[src/rtl/ex_stage.sv]
// ex_stage: MIPS-subset execute stage, ALU decode/compute plus EX/MA pipeline latch
// Ports: CLK/RSTn (sync active-low reset); a_i/b_i rs/rt operands; op_i, rt_i, rd_i,
// shamt_i, funct_i instruction fields (imm16 = {rd_i, shamt_i, funct_i});
// alu_ctrl_o/c_o/z_o combinational ALU outputs; ma_c_o/ma_addr_o/ma_we_o EX/MA latch.
module ex_stage #(
  parameter int WORD_WIDTH    = 32,
  parameter int ALUCTRL_WIDTH = 4
) (
  input  logic                     CLK,
  input  logic                     RSTn,
  input  logic [WORD_WIDTH-1:0]    a_i,
  input  logic [WORD_WIDTH-1:0]    b_i,
  input  logic [5:0]               op_i,
  input  logic [4:0]               rt_i,
  input  logic [4:0]               rd_i,
  input  logic [4:0]               shamt_i,
  input  logic [5:0]               funct_i,
  output logic [ALUCTRL_WIDTH-1:0] alu_ctrl_o,
  output logic [WORD_WIDTH-1:0]    c_o,
  output logic                     z_o,
  output logic [WORD_WIDTH-1:0]    ma_c_o,
  output logic [4:0]               ma_addr_o,
  output logic                     ma_we_o
);
  localparam logic [ALUCTRL_WIDTH-1:0] ADD = 'h0, SUB = 'h1, AND = 'h2, OR = 'h3,
    XOR = 'h4, NOR = 'h5, SLT = 'h6, SLTU = 'h7, SLL = 'h8, SRL = 'h9, SRA = 'hA,
    LUI = 'hB, NOP = 'hF;
  logic                     r_type, var_sh, sext;
  logic [ALUCTRL_WIDTH-1:0] ctrl;
  logic [15:0]              imm16;
  logic [WORD_WIDTH-1:0]    opb, c;
  logic [4:0]               sh, dest;
  logic                     we;
  logic [WORD_WIDTH-1:0]    ma_c_d, ma_c_q;
  logic [4:0]               ma_addr_d, ma_addr_q;
  logic                     ma_we_d, ma_we_q;
  assign r_type = op_i == 6'h00;
  assign imm16  = {rd_i, shamt_i, funct_i};
  always_comb begin
    ctrl   = NOP;
    var_sh = 1'b0;
    if (r_type)
      case (funct_i)
        6'h20, 6'h21: ctrl = ADD;
        6'h22, 6'h23: ctrl = SUB;
        6'h24: ctrl = AND;
        6'h25: ctrl = OR;
        6'h26: ctrl = XOR;
        6'h27: ctrl = NOR;
        6'h2A: ctrl = SLT;
        6'h2B: ctrl = SLTU;
        6'h00: ctrl = SLL;
        6'h02: ctrl = SRL;
        6'h03: ctrl = SRA;
        6'h04: begin ctrl = SLL; var_sh = 1'b1; end
        6'h06: begin ctrl = SRL; var_sh = 1'b1; end
        6'h07: begin ctrl = SRA; var_sh = 1'b1; end
        default: ctrl = NOP;
      endcase
    else
      case (op_i)
        6'h08, 6'h09: ctrl = ADD;
        6'h0A: ctrl = SLT;
        6'h0B: ctrl = SLTU;
        6'h0C: ctrl = AND;
        6'h0D: ctrl = OR;
        6'h0E: ctrl = XOR;
        6'h0F: ctrl = LUI;
        default: ctrl = NOP;
      endcase
  end
  // Arithmetic/compare immediates sign-extend; logical immediates zero-extend.
  assign sext = op_i inside {6'h08, 6'h09, 6'h0A, 6'h0B};
  assign opb  = r_type ? b_i
              : sext ? {{(WORD_WIDTH-16){imm16[15]}}, imm16}
              : {{(WORD_WIDTH-16){1'b0}}, imm16};
  assign sh   = var_sh ? a_i[4:0] : shamt_i;
  always_comb begin
    c = '0;
    case (ctrl)
      ADD:  c = a_i + opb;
      SUB:  c = a_i - opb;
      AND:  c = a_i & opb;
      OR:   c = a_i | opb;
      XOR:  c = a_i ^ opb;
      NOR:  c = ~(a_i | opb);
      SLT:  c = {{(WORD_WIDTH-1){1'b0}}, $signed(a_i) < $signed(opb)};
      SLTU: c = {{(WORD_WIDTH-1){1'b0}}, a_i < opb};
      SLL:  c = b_i << sh;
      SRL:  c = b_i >> sh;
      SRA:  c = $unsigned($signed(b_i) >>> sh);
      LUI:  c = {imm16, {(WORD_WIDTH-16){1'b0}}};
      default: c = '0;
    endcase
  end
  assign dest       = r_type ? rd_i : rt_i;
  assign we         = (ctrl != NOP) && (dest != 5'd0);
  assign alu_ctrl_o = ctrl;
  assign c_o        = c;
  assign z_o        = c == '0;
  assign ma_c_d     = c;
  assign ma_addr_d  = dest;
  assign ma_we_d    = we;
  always_ff @(posedge CLK) begin
    if (!RSTn) begin
      ma_c_q    <= '0;
      ma_addr_q <= '0;
      ma_we_q   <= 1'b0;
    end else begin
      ma_c_q    <= ma_c_d;
      ma_addr_q <= ma_addr_d;
      ma_we_q   <= ma_we_d;
    end
  end
  assign ma_c_o    = ma_c_q;
  assign ma_addr_o = ma_addr_q;
  assign ma_we_o   = ma_we_q;
endmodule

[config.mk]
export PLATFORM = asap7
export DESIGN_NAME = ex_stage
export DESIGN_NICKNAME = d
export VERILOG_FILES = /design/src/rtl/ex_stage.sv
export SDC_FILE = /design/constraint.sdc
export NUM_CORES = 1
export LEC_CHECK = 0
export BUFFER_PORTS_ARGS = -buffer_cell BUFx3_ASAP7_75t_R
export CORE_UTILIZATION = 57
export CORNER = TC
export CTS_BUF_LIST = BUFx8_ASAP7_75t_R
export DETAILED_ROUTE_END_ITERATION = 10
export GPL_TIMING_DRIVEN = 0
export HOLD_SLACK_MARGIN = 8.0
export PLACE_DENSITY = 0.88
export SKIP_LAST_GASP = 1
export SYNTH_ARGS = -nofsm -noshare
export SYNTH_HDL_FRONTEND = slang
export SYNTH_SLANG_ARGS = --single-unit
export TNS_END_PERCENT = 1
[constraint.sdc]
# times in ps, capacitances in fF
create_clock -name CLK -period 1060 [get_ports CLK]
set_input_delay 212 -clock CLK [delete_from_list [all_inputs] [get_ports CLK]]
set_output_delay 212 -clock CLK [all_outputs]
set_load 3 [all_outputs]
======== Word-level counts from Yosys, hierarchy flattened ========
Memories as Yosys holds them, arrays and structs flattened.
Cells that the tools add are included.
word-level totals
  register bits ........................... 38
  latch bits .............................. 0
  memory bits (writable) .................. 0
  ROM bits ................................ 64
  output and inout bits ................... 75
  memories ................................ 1
operators by class
  $add $sub $neg .......................... 2
  $mul .................................... 0
  div/mod/pow operators ................... 0
  $lt $le $gt $ge ......................... 2
  equality and inequality tests ........... 31
  shifts and indexed selects .............. 3
  muxes and demuxes ....................... 10
  bitwise gates (word level) .............. 4
  reduce and logical (&&, ||, !) cells .... 14
memories
  name             depth  width  rd ports  clocked after memory_dff  wr ports  line  text
  (no name shown)  16     4      1         0                         0         61    case (op_i)
operator list
  operator                                                               number
  32-bit one-hot mux with 12 select lines                                1
  32-bit less-than comparator                                            2
  32-bit 2-to-1 mux                                                      2
  6-bit equality test, second input constant                             10
  4-bit one-hot mux with 11 select lines                                 1
  32-bit adder                                                           1
  32-bit AND                                                             1
  32-bit zero test                                                       1
  32-bit inverter                                                        1
  32-bit OR                                                              1
  32-bit by 5-bit << shifter with 32-bit output                          1
  32-bit by 5-bit right shift with 32-bit output                         1
  32-bit by 5-bit >>> shifter with 32-bit output                         1
  32-bit subtractor                                                      1
  32-bit bitwise XOR                                                     1
  6-bit by 4-bit equality test with 1-bit output, second input constant  4
  6-bit by 3-bit equality test with 1-bit output, second input constant  3
  4-bit by 3-bit equality test with 1-bit output, second input constant  4
  4-bit equality test, second input constant                             4
  6-bit by 2-bit equality test with 1-bit output, second input constant  2
  6-bit zero test                                                        2
  5-bit 2-to-1 mux                                                       2
  2-bit OR reduction                                                     5
  4-bit by 2-bit equality test with 1-bit output, second input constant  2
  other kinds (10)                                                       12

======== Logic depth before layout (Yosys ltp) ========
Gate-level depths: netlist of the first run.
  depth in word-level cells ............... 8
  depth in mapped cells ................... 24
  mapped depth without buffers ............ 20

======== Least setup slack after synthesis of the first run ========
No wires, ideal clock.
  path type ............................... input to output
  start ................................... in op_i[2]
  end ..................................... out z_o
  data arrival time ....................... 881.9 ps
  path slack .............................. -33.9 ps
  cell stages on the path ................. 24
  buffers on the path ..................... 4
  path through ............................ BUFx6f OR4x1 BUFx6f OR2x6 BUFx2 BUFx2 OA211x2 MAJx2 AO21x1 AOI211x1 OAI21x1 AO21x1 AO21x1 AO32x1 MAJx2 FAx1 INVx1 AO222x2 OR2x2 AO221x1 NOR3x1 AND5x1 AND4x1 AND2x4
on the way
  longest elaborated chain between the ends .. 8
ends and longest elaborated chain
  item                                                                       line  text
  start, declared                                                            13    input logic [5:0] op_i,
  parallel branches: the longest is 6 deep, another holds 32-bit subtractor  n/a
  32-bit one-hot mux with 12 select lines (*)                                80    case (ctrl)
  32-bit zero test (*)                                                       100   assign z_o = c == '0;
  end, declared                                                              20    output logic z_o,
Every way passes the cells marked *.

======== Worst setup path in the final report of the first run ========
Same ends and word-level chain as after synthesis.

==> results of run 1 <==
## cell usage after synthesis, types with 10 or more instances
master / instances
AO32x1: 74
INVx1: 152
AO31x2: 18
AOI22x1: 25
AOI221x1: 23
BUFx2: 210
NOR3x1: 10
AOI211x1: 48
AOI21x1: 49
OA211x2: 100
AND3x1: 106
OR4x1: 54
AO221x1: 53
AO21x1: 169
AND4x1: 72
AO33x2: 12
DFFHQNx1: 38
NOR2x1: 50
OR5x1: 43
OA21x2: 90
NAND2x1: 177
AND5x1: 35
OA31x2: 29
NAND3x1: 12
AO211x2: 24
AO22x1: 27
OR2x2: 64
AND2x2: 179
OAI21x1: 53
MAJx2: 50
OR3x1: 78
OA22x2: 13
XNOR2x2: 29
## through the flow
stage	total power, mW	cell area [sq um]
2_1_floorplan	0.222	239
3_3_place_gp	0.270	256
3_5_place_dp	0.273	256
4_1_cts	0.311	261
5_1_grt	0.323	262
6_report	0.320	262
## sequential cells by signal (all words and copies together) (netlist names)
name and flops:
ma_c_o 32, ma_we_o 1, ma_addr_o 5
## report_power, final
| group | switching [mW] | internal (mW) | total (mW) |
|---|---|---|---|
| Sequential | 0.000664 | 0.0452 | 0.0459 |
| Clock | 0.0148 | 0.0196 | 0.0344 |
| Combinational | 0.139 | 0.101 | 0.240 |
| Total | 0.154 | 0.166 | 0.320 |
## cell families (layout without fill, tap and decap cells)
logic type	Yosys count	count (layout)	synth area share, %
and+or+nand+nor	883	883	34.9
xor gates and xnor gates	36	36	2.42
AOI/OAI and AO/OA	833	833	45.4
buffers and inverters	371	552	9.62
DFF	38	38	4.64
adders and majority gates	53	53	3.01
## per-layer routing
metal,GRT usage [%],up-vias
M5,11.4,208
M7,2.29,-
M6,0.221,32
M3,41.3,4519
M1,-,8875
M2,43.6,13000
M4,13.4,1195
## repair_timing
action | in CTS | in global routing
setup buffers | 27 | 9
setup endpoints to repair | 7 | 4
pin swaps | 34 | 22
resized for setup | 46 | 10
gates cloned | 1 | 0
## area by class of cell
class,count,area [sq um]
Multi-Input combinational cell,1805,205
Fill cell,2150,151
Buffer,216,18.0
Timing Repair Buffer,176,15.9
Sequential cell,38,11.1
Inverter,153,6.72
Tap cell,150,4.37
Clock buffer,6,1.05
Clock inverter,1,0.0729
## critical path, stage by stage
cell and delay, ps:
BUFx12f 13, OR4x1 47, BUFx6f 27, OR2x6 31
BUFx12f 21, BUFx12f 18, OA211x2 31, MAJx2 33
AOI21x1 26, OA211x2 38, OAI21x1 16, AO21x1 29
AO21x1 22, AO32x1 29, MAJx2 31, FAx1 38
INVx1 12, AO222x2 42, OR2x2 24, AO221x1 35
NOR3x1 18, AND5x1 40, AND4x1 32, AND2x4 20
BUFx6f 16
## path summary, 6_finish.rpt
check / start / to / cells after the start
max: op_i[2] / z_o / 25
min: RSTn / ma_addr_o[1] / 2
## cells in the final DEF (no fill, tap or decap), drive strengths merged, types with 3 or more instances in the layout
master / n
XNOR2: 29
FA: 3
AO21: 169
AO221: 53
INV: 154
AOI211: 48
OR5: 43
AND5: 35
BUF: 398
AOI22: 25
AOI21: 49
OR3: 78
DFFHQN: 38
NAND3: 12
OA221: 4
AND4: 72
MAJ: 50
AND3: 106
AO32: 74
AO22: 27
OA21: 90
AOI221: 23
AO222: 6
OR2: 65
NOR2: 51
AO33: 12
AO31: 18
OA222: 5
XOR2: 7
AO211: 24
OA22: 13
OR4: 54
OA31: 29
NAND2: 177
OAI21: 53
OAI22: 9
NOR3: 10
OA211: 100
AND2: 180
==> results by group, run 1 <==
Status
  • Outcome: complete, but fails checks
  • Failing checks: negative setup slack

STA
  • Pins Over Slew Limit: 0
  • Max Clk Rate: a little under 0.9 GHz
  • RSZ-0062 raised after global routing: true
  • Actual slew at the worst max-slew pin: ~110 ps
  • Hold slack final: 185 ps
  • Fin. Hold Viols: 0
  • Slew HR: about 64%
  • Setup slack after layout: -61.4 ps
  • Final setup vio count: 3
  • Setup TNS: -101 ps
  • Period utilisation layout: 106%
  • Crit path time final: 1121 ps

Synthesis
  • Synth unique cells: between 40 and 50
  • Synth warn: 1
  • Most used DFF post-synth: DFFHQNx1
  • #FFs+latches synth: 38
  • Avg Synthesized Cell Area: about 0.11 sq um
  • Post-Syn Instances: about 2200
  • Mapped Nets: between 2000 and 2500
  • Most area-consuming cells after synthesis: AND2x2 6.6%, NAND2x1 6.5%, BUFx2 6.4%, AO21x1 6.2%, OA211x2 4.9%
  • Yosys top cell by area: AND2x2
  • Share of flip-flops with an asynchronous set or reset: 0%
  • Mapped Area: around 240 sq um
  • Register area share after synthesis: around 4.6%
  • Synth top area share: between 6 and 7%

Cells and area
  • P&R area growth vs syn: 9.90%
  • Fin util: approximately 63%
  • Share of cells above drive strength 1: a little over two fifths
  • Finished Layout Cells: roughly 2500
  • Antenna diodes: 0
  • Final nets: between 2000 and 2500

Drt
  • Via density: ~11
  • M2 Routed Length: roughly 2.3 mm
  • Vias: approximately 28000
  • M3 routed WL: ~4.1 mm
  • Max Used Layer: M7
  • Final ANT Viol Nets: 0
  • WL per Instance: slightly below 4 um
  • Total wire length: about 10 mm
  • M4 wire len: 2.36 mm
  • Detailed Routing Iterations Pass 1: 8
  • DRC viols: 0
  • 1st-iter DRT viols: roughly 1300

Critical path
  • Critical path type: primary input to primary output
  • CP arrival: around 910 ps
  • Critical path startpoint category: primary input
  • Req. time, crit path: between 800 and 900 ps
  • CP Max Fanout: 5
  • Setup crit end kind: primary output

Clock tree
  • Root buf cell: BUFx8
  • # hold bufs at CTS: 0
  • CTS tree: built
  • H-tree levels: 2
  • # clock sinks: 38
  • Total CTS buffers: 5
  • Longest Clk Path Bufs: 2
  • Worst-path clk slew: ~15 ps

Placed design
  • Place WS: -111 ps
  • Detail Placement HPWL: about 8 mm
  • Routability Congestion: about 0.84
  • Placed cell count: 2503
  • PortBufs: around 140

Job
  • Max Cap Violations: 0

Global route
  • First-pass GRT wire length: approximately 14 mm
  • GR Util All Layers: between 20% and 30%
  • Largest net degree at the start of global routing: 12
  • Vias in the first global route: 23300
  • Global route overflow: 0

Floorplan
  • Core area: 413 sq um
  • Rows: 75
  • Die area: 504 sq um
  • # IOs: around 170
  • Die X: around 22 um
  • Chip height: between 20 and 25 um
  • Initial core utilization: around 58%

Power and ir drop
  • Power Density: ~1200 nW/um^2
  • Maximum vdd drop: 1.00 mV
  • Leak: 232 nW

Worst hold path
  • HP Class: primary input to flop
Note: power is estimated with default switching activity, not from simulation.
==> inputs of run 2 (changes only) <==
- BUFFER_PORTS_ARGS: -buffer_cell BUFx3_ASAP7_75t_R -> default
- CORE_UTILIZATION: 57 -> 60
- DONT_BUFFER_PORTS: default -> 1
- PLACE_DENSITY: 0.88 -> 0.87
==> results by group, run 2 (synthesis results as in run 1) <==
Clock tree
  • Root buf cell: BUFx8 (unchanged)
  • CTS tree: built (unchanged)
  • Worst-path clk slew: 16 ps (was 15 ps)
  • # clock sinks: 38 (unchanged)
  • Longest Clk Path Bufs: 2 (unchanged)
  • Total CTS buffers: 5 (unchanged)
  • # hold bufs at CTS: 0 (unchanged)
  • H-tree levels: 2 (unchanged)

Floorplan
  • Chip height: 21.9 um (was 22.5 um)
  • Core area: 392 sq um (was 413 sq um)
  • Die X: 21.9 um (was 22.5 um)
  • # IOs: 168 (unchanged)
  • Initial core utilization: 60.9% (was 57.7%)
  • Die area: 481 sq um (was 504 sq um)
  • Rows: 73 (was 75)

STA
  • Fin. Hold Viols: 0 (unchanged)
  • RSZ-0062 raised after global routing: true (unchanged)
  • Pins Over Slew Limit: 0 (unchanged)
  • Setup TNS: -43.3 ps (was -101 ps)
  • Final setup vio count: 1 (was 3)
  • Period utilisation layout: 104% (was 106%)
  • Hold slack final: 169 ps (was 185 ps)
  • Setup slack after layout: -43.3 ps (was -61.4 ps)
  • Crit path time final: 1103 ps (was 1121 ps)
  • Max Clk Rate: 0.906 GHz (was 0.892 GHz)
  • Actual slew at the worst max-slew pin: 117 ps (was 114 ps)
  • Slew HR: 63.4% (was 64.3%)

Global route
  • Global route overflow: 0 (unchanged)
  • First-pass GRT wire length: 13.7 mm (was 13.9 mm)
  • GR Util All Layers: 23.3% (was 22.5%)
  • Vias in the first global route: 22200 (was 23300)
  • Largest net degree at the start of global routing: 13 (was 12)

Placed design
  • Routability Congestion: 0.836 (was 0.838)
  • PortBufs: 0 (was 139)
  • Detail Placement HPWL: 8.03 mm (was 8.11 mm)
  • Place WS: -76.7 ps (was -111 ps)

Cells and area
  • Most common cell after layout, fill and taps aside: BUFx2 (unchanged)
  • Max reg flops: 32 (unchanged)
  • Final nets: 2347 (was 2491)
  • Commonest cells after routing, fill and taps aside: 191 x BUFx2, 178 x AND2x2, 177 x NAND2x1 (was 191 x BUFx2, 179 x BUFx3, 177 x NAND2x1, 177 x AND2x2, 164 x AO21x1)
  • Share of cells above drive strength 1: 40.0% (was 43.6%)
  • P&R area growth vs syn: 4.16% (was 9.90%)
  • Antenna diodes: 0 (unchanged)

Drt
  • DRC viols: 0 (unchanged)
  • Total wire length: 9.92 mm (was 10.1 mm)
  • Final ANT Viol Nets: 0 (unchanged)
  • M3 routed WL: 4.12 mm (was 4.15 mm)
  • M4 wire len: 2.40 mm (was 2.36 mm)
  • Detailed Routing Iterations Pass 1: 8 (unchanged)
  • Vias: 26900 (was 27900)
  • Max Used Layer: M7 (unchanged)
  • 1st-iter DRT viols: 1213 (was 1259)
  • M2 Routed Length: 2.19 mm (was 2.28 mm)
  • WL per Instance: 4.14 um (was 3.95 um)
  • Via density: 11.2 (was 10.9)

Worst hold path
  • Endpoint of the worst hold path: ma_addr_o[1] (unchanged)
  • Hold Startpoint: RSTn (unchanged)
  • Hold Path Depth: 1 (was 2)
  • HP Class: primary input to flop (unchanged)

Status
  • Failing checks: negative setup slack (unchanged)
  • Outcome: complete, but fails checks (unchanged)

Power and ir drop
  • Part of the power in registers: 15.3% (was 14.4%)
  • Maximum vdd drop: 1.07 mV (was 1.00 mV)
  • Sw Ratio: 48.3% (was 48.1%)
  • Combinational power share: 72.9% (was 74.9%)
  • Int Pwr: 0.154 mW (was 0.166 mW)
  • Sw Pwr: 0.145 mW (was 0.154 mW)
  • Clock power share: 11.7% (was 10.7%)
  • Leak: 211 nW (was 232 nW)
  • Power Density: 1200 nW/um^2 (was 1220 nW/um^2)

Job
  • Max Cap Violations: 0 (unchanged)

Critical path
  • Critical path type: primary input to primary output (unchanged)
  • CP arrival: 891 ps (was 909 ps)
  • CP Max Fanout: 10 (was 5)
  • Req. time, crit path: 848 ps (about the same)
  • Critical path startpoint category: primary input (unchanged)
  • Setup crit end kind: primary output (unchanged)
## run 2: layout make-up
type                       instances  area, sq um
clock buffer                       6         1.05
inverter                         153         6.72
multi-input combinational       1805          205
timing repair buffer              32         2.80
sequential                        38         11.1
buffer                           216         17.6
tap                              146         4.26
clock inverter                     2        0.146
fill                            2045          143
## run 2: worst max-delay path: stages
cell	delay, ps
NOR2x1	28
AND4x1	31
BUFx2	33
BUFx2	45
OAI21x1	45
AOI21x1	34
AO21x1	32
AOI211x1	23
OAI21x1	22
AO21x1	29
AO21x1	22
AO32x1	30
MAJx2	31
FAx1	37
INVx1	12
AO222x2	43
OR2x2	23
AO221x1	36
NOR3x1	19
AND5x1	40
AND4x1	31
AND2x4	22
## run 2: layer usage
layer / up-vias / track usage (%)
M2: 12800 / 44.4
M6: 10 / 0
M3: 4277 / 43.5
M1: 8588 / -
M7: - / 0.807
M4: 1099 / 14.4
M5: 145 / 12.7
## run 2: worst max-delay path by stage
stage                        from  endpoint  slack (ps)  cells after the start
after floorplan           op_i[2]       z_o          -7                     23
after global placement    op_i[4]       z_o         -73                     22
after detailed placement  op_i[4]       z_o         -77                     22
after CTS                 op_i[2]       z_o         -31                     24
after global routing      op_i[4]       z_o         -51                     22
final                     op_i[4]       z_o         -43                     22
## run 2: timing repair
action                     in CTS  in global routing
setup endpoints to repair       5                  2
gates resized for setup        35                  3
cloned                          1                  0
pin swaps                      31                  9
hold endpoints to repair        0                  0
setup buffers                  29                  2
## run 2: power by group through the flow
stage | clock network (mW) | logic, mW | registers, mW
floorplan | 0 | 0.175 | 0.0471
finish | 0.0351 | 0.218 | 0.0459
global route | 0.0369 | 0.220 | 0.0459
global placement | 0 | 0.203 | 0.0472
CTS | 0.0355 | 0.210 | 0.0459
detailed placement | 0 | 0.206 | 0.0472
## run 2: per-stage QoR
stage	total power, mW	instances	area [sq um]	utilization [%]
after global routing	0.303	2398	248	63.4
after floorplan	0.222	2214	239	-
after CTS	0.291	2397	248	63.4
after global placement	0.250	2360	243	62.1
after detailed placement	0.253	2360	243	62.1
final	0.299	2398	248	63.4
==> inputs of run 3 (changes only) <==
==> constraint.sdc (replaced) <==
# times in ps, capacitances in fF
create_clock -name CLK -period 1060 [get_ports CLK]
set_input_delay 0 -clock CLK [delete_from_list [all_inputs] [get_ports CLK]]
set_output_delay 0 -clock CLK [all_outputs]
set_load 3 [all_outputs]
==> results by group, run 3 (synthesis results as in run 1) <==
Status
  • Outcome: finished, final reports clean (was complete, but fails checks)

Critical path
  • Crit-path max cell delay: 62 ps (was 45 ps)
  • CP dominant cell by count: AO21x1 (unchanged)
  • CP arrival: 761 ps (was 891 ps)
  • Buf/Inv on CP: 4 (was 3)
  • Critical path startpoint category: primary input (unchanged)
  • CP Max Fanout: 10 (unchanged)
  • CP max-delay cell: AOI211x1 (was OAI21x1)
  • Setup crit end kind: primary output (unchanged)
  • Critical path's top delay family: compound AO/OA/AOI/OAI gates (unchanged)
  • Critical path type: primary input to primary output (unchanged)
  • Critical-path cell list: BUFx6f > OR4x1 > BUFx6f > BUFx2 > OAI21x1 > AOI211x1 > OR4x1 > AO21x1 > OA211x2 > OAI21x1 > AO21x1 > AO21x1 > AO32x1 > MAJx2 > FAx1 > INVx1 > AO222x2 > OR2x2 > AO221x1 > NOR3x1 > AND5x1 > AND4x1 > AND2x4 (was NOR2x1 > AND4x1 > BUFx2 > BUFx2 > OAI21x1 > AOI21x1 > AO21x1 > AOI211x1 > OAI21x1 > AO21x1 > AO21x1 > AO32x1 > MAJx2 > FAx1 > INVx1 > AO222x2 > OR2x2 > AO221x1 > NOR3x1 > AND5x1 > AND4x1 > AND2x4)
  • Req. time, crit path: 1060 ps (was 848 ps)

Drt
  • Detailed Routing Iterations Pass 1: 5 (was 8)
  • Vias: 27000 (was 26900)
  • Total wire length: 9.84 mm (was 9.92 mm)
  • DRC viols: 0 (unchanged)
  • WL per Instance: 4.12 um (was 4.14 um)
  • Via density: 11.3 (was 11.2)
  • 1st-iter DRT viols: 1122 (was 1213)
  • Final ANT Viol Nets: 0 (unchanged)

Placed design
  • Routability Congestion: 0.838 (was 0.836)
  • PortBufs: 0 (unchanged)
  • Detail Placement HPWL: 8.05 mm (was 8.03 mm)
  • Placed cell count: 2360 (unchanged)
  • Place WS: 323 ps (was -76.7 ps)
  • Dpl cell area: 243 sq um (about the same)

STA
  • Pins Over Slew Limit: 0 (unchanged)
  • Setup TNS: 0 ps (was -43.3 ps)
  • Slew HR: 60.9% (was 63.4%)
  • RSZ-0062 raised after global routing: false (was true)
  • Actual slew at the worst max-slew pin: 125 ps (was 117 ps)
  • Max Clk Rate: 1.31 GHz (was 0.906 GHz)
  • Fin. Hold Viols: 0 (unchanged)
  • Period utilisation layout: 71.8% (was 104%)
  • Crit path time final: 761 ps (was 1103 ps)
  • Setup slack after layout: 299 ps (was -43.3 ps)
  • Final setup vio count: 0 (was 1)

Job
  • Max Cap Violations: 0 (unchanged)

Global route
  • Largest net degree at the start of global routing: 13 (unchanged)
  • Vias in the first global route: 22300 (was 22200)
  • Global route overflow: 0 (unchanged)
  • First-pass GRT wire length: 13.6 mm (was 13.7 mm)
  • GR Util All Layers: 23.2% (was 23.3%)

Power and ir drop
  • Pwr Total: 0.296 mW (was 0.299 mW)
  • Sw Ratio: 48.6% (was 48.3%)
  • Power Density: 1210 nW/um^2 (was 1200 nW/um^2)
  • Leak: 203 nW (was 211 nW)
  • Int Pwr: 0.152 mW (was 0.154 mW)
  • Maximum vdd drop: 0.948 mV (was 1.07 mV)
  • Part of the power in registers: 15.5% (was 15.3%)
  • Combinational power share: 72.6% (was 72.9%)
  • Clock power share: 11.9% (was 11.7%)
  • Sw Pwr: 0.144 mW (was 0.145 mW)

Clock tree
  • Post-CTS setup buffer count: 0 (was 29)
  • Total CTS buffers: 5 (unchanged)
  • CTS tree: built (unchanged)
  • Longest Clk Path Bufs: 2 (unchanged)
  • Post-CTS sizing: 0 (was 35)
  • Worst-path clk slew: 16 ps (about the same)
  • Root buf cell: BUFx8 (unchanged)
  • H-tree levels: 2 (unchanged)
  • # clock sinks: 38 (unchanged)

Worst hold path
  • HP Class: primary input to flop (unchanged)
  • Endpoint of the worst hold path: ma_addr_o[2] (was ma_addr_o[1])
  • Hold Startpoint: rt_i[2] (was RSTn)
  • Hold Path Depth: 4 (was 1)

Floorplan
  • Initial core utilization: 60.9% (unchanged)
  • Core area: 392 sq um (unchanged)
  • # IOs: 168 (unchanged)
  • Rows: 73 (unchanged)
  • Chip height: 21.9 um (unchanged)
  • Die X: 21.9 um (unchanged)
  • Die area: 481 sq um (unchanged)

Cells and area
  • Most common cell after layout, fill and taps aside: BUFx2 (unchanged)
  • Commonest cells after routing, fill and taps aside: 227 x BUFx2, 179 x AND2x2, 177 x NAND2x1 (was 191 x BUFx2, 178 x AND2x2, 177 x NAND2x1)
  • Final instance area: 245 sq um (was 248 sq um)
  • Max reg flops: 32 (unchanged)
  • P&R area growth vs syn: 2.81% (was 4.16%)
  • Antenna diodes: 0 (unchanged)
  • Share of cells above drive strength 1: 39.3% (was 40.0%)
  • Finished Layout Cells: 2385 (was 2398)
  • Final nets: 2334 (was 2347)
[run 3: changes by cell type in the layout (fill, tap and decap cells not counted), moves of 2 or more]
cell and delta:
BUFx12f -5, BUFx6f -6, BUFx3 -36, INVx3 +2, BUFx2 +36, AO21x1 +5
INVx2 -2, BUFx4f -2, AO21x2 -5
[run 3: worst min-delay path, stage by stage]
cell	delay (ps)
BUFx2	15
AO21x1	20
BUFx2	18
AND2x2	18
[run 3: cell type report]
| type | count | area [sq um] |
|---|---|---|
| multi-input combinational | 1805 | 205 |
| buffer | 218 | 16.2 |
| fill | 2047 | 146 |
| tap | 146 | 4.26 |
| timing repair buffer | 17 | 1.24 |
| sequential | 38 | 11.1 |
| clock inverter | 2 | 0.146 |
| inverter | 153 | 6.71 |
| clock buffer | 6 | 1.05 |
[run 3: worst max path at each step]
| stage | from | to | slack, ps | cells past startpoint |
|---|---|---|---|---|
| after global placement | op_i[2] | z_o | 327 | 24 |
| after global routing | op_i[2] | z_o | 295 | 23 |
| after detailed placement | op_i[2] | z_o | 323 | 23 |
| after CTS | op_i[2] | z_o | 321 | 23 |
| after floorplan | op_i[2] | z_o | 390 | 24 |
| final | op_i[2] | z_o | 299 | 23 |
[run 3: what timing repair did]
item	4_1_cts	5_1_grt
endpoints found under the setup margin	0	0
endpoints found under the hold margin	11	0
hold buffers	17	0
[run 3: power by group through the flow]
stage	Sequential (mW)	Clock, mW	Combinational (mW)
after detailed placement	0.0472	0	0.206
after CTS	0.0459	0.0355	0.207
after floorplan	0.0471	0	0.175
after global routing	0.0460	0.0368	0.216
final	0.0459	0.0351	0.215
after global placement	0.0472	0	0.203
[run 3: metrics by stage]
stage          utilization (%)  hold slack (ps)
2_1_floorplan                -             8.13
3_3_place_gp              62.0             9.70
3_5_place_dp              62.0             9.11
4_1_cts                   62.6             8.13
5_1_grt                   62.6             8.73
6_report                  62.6             7.96
[run 3: per-layer routing]
metal	up-vias	global-route usage, %	routed length [um]
M3	4332	42.2	4030
M4	1064	14.4	2410
M5	148	12.6	999
M7	-	1.67	80
M6	28	1.22	148
M2	12900	44.0	2160
M1	8563	-	-
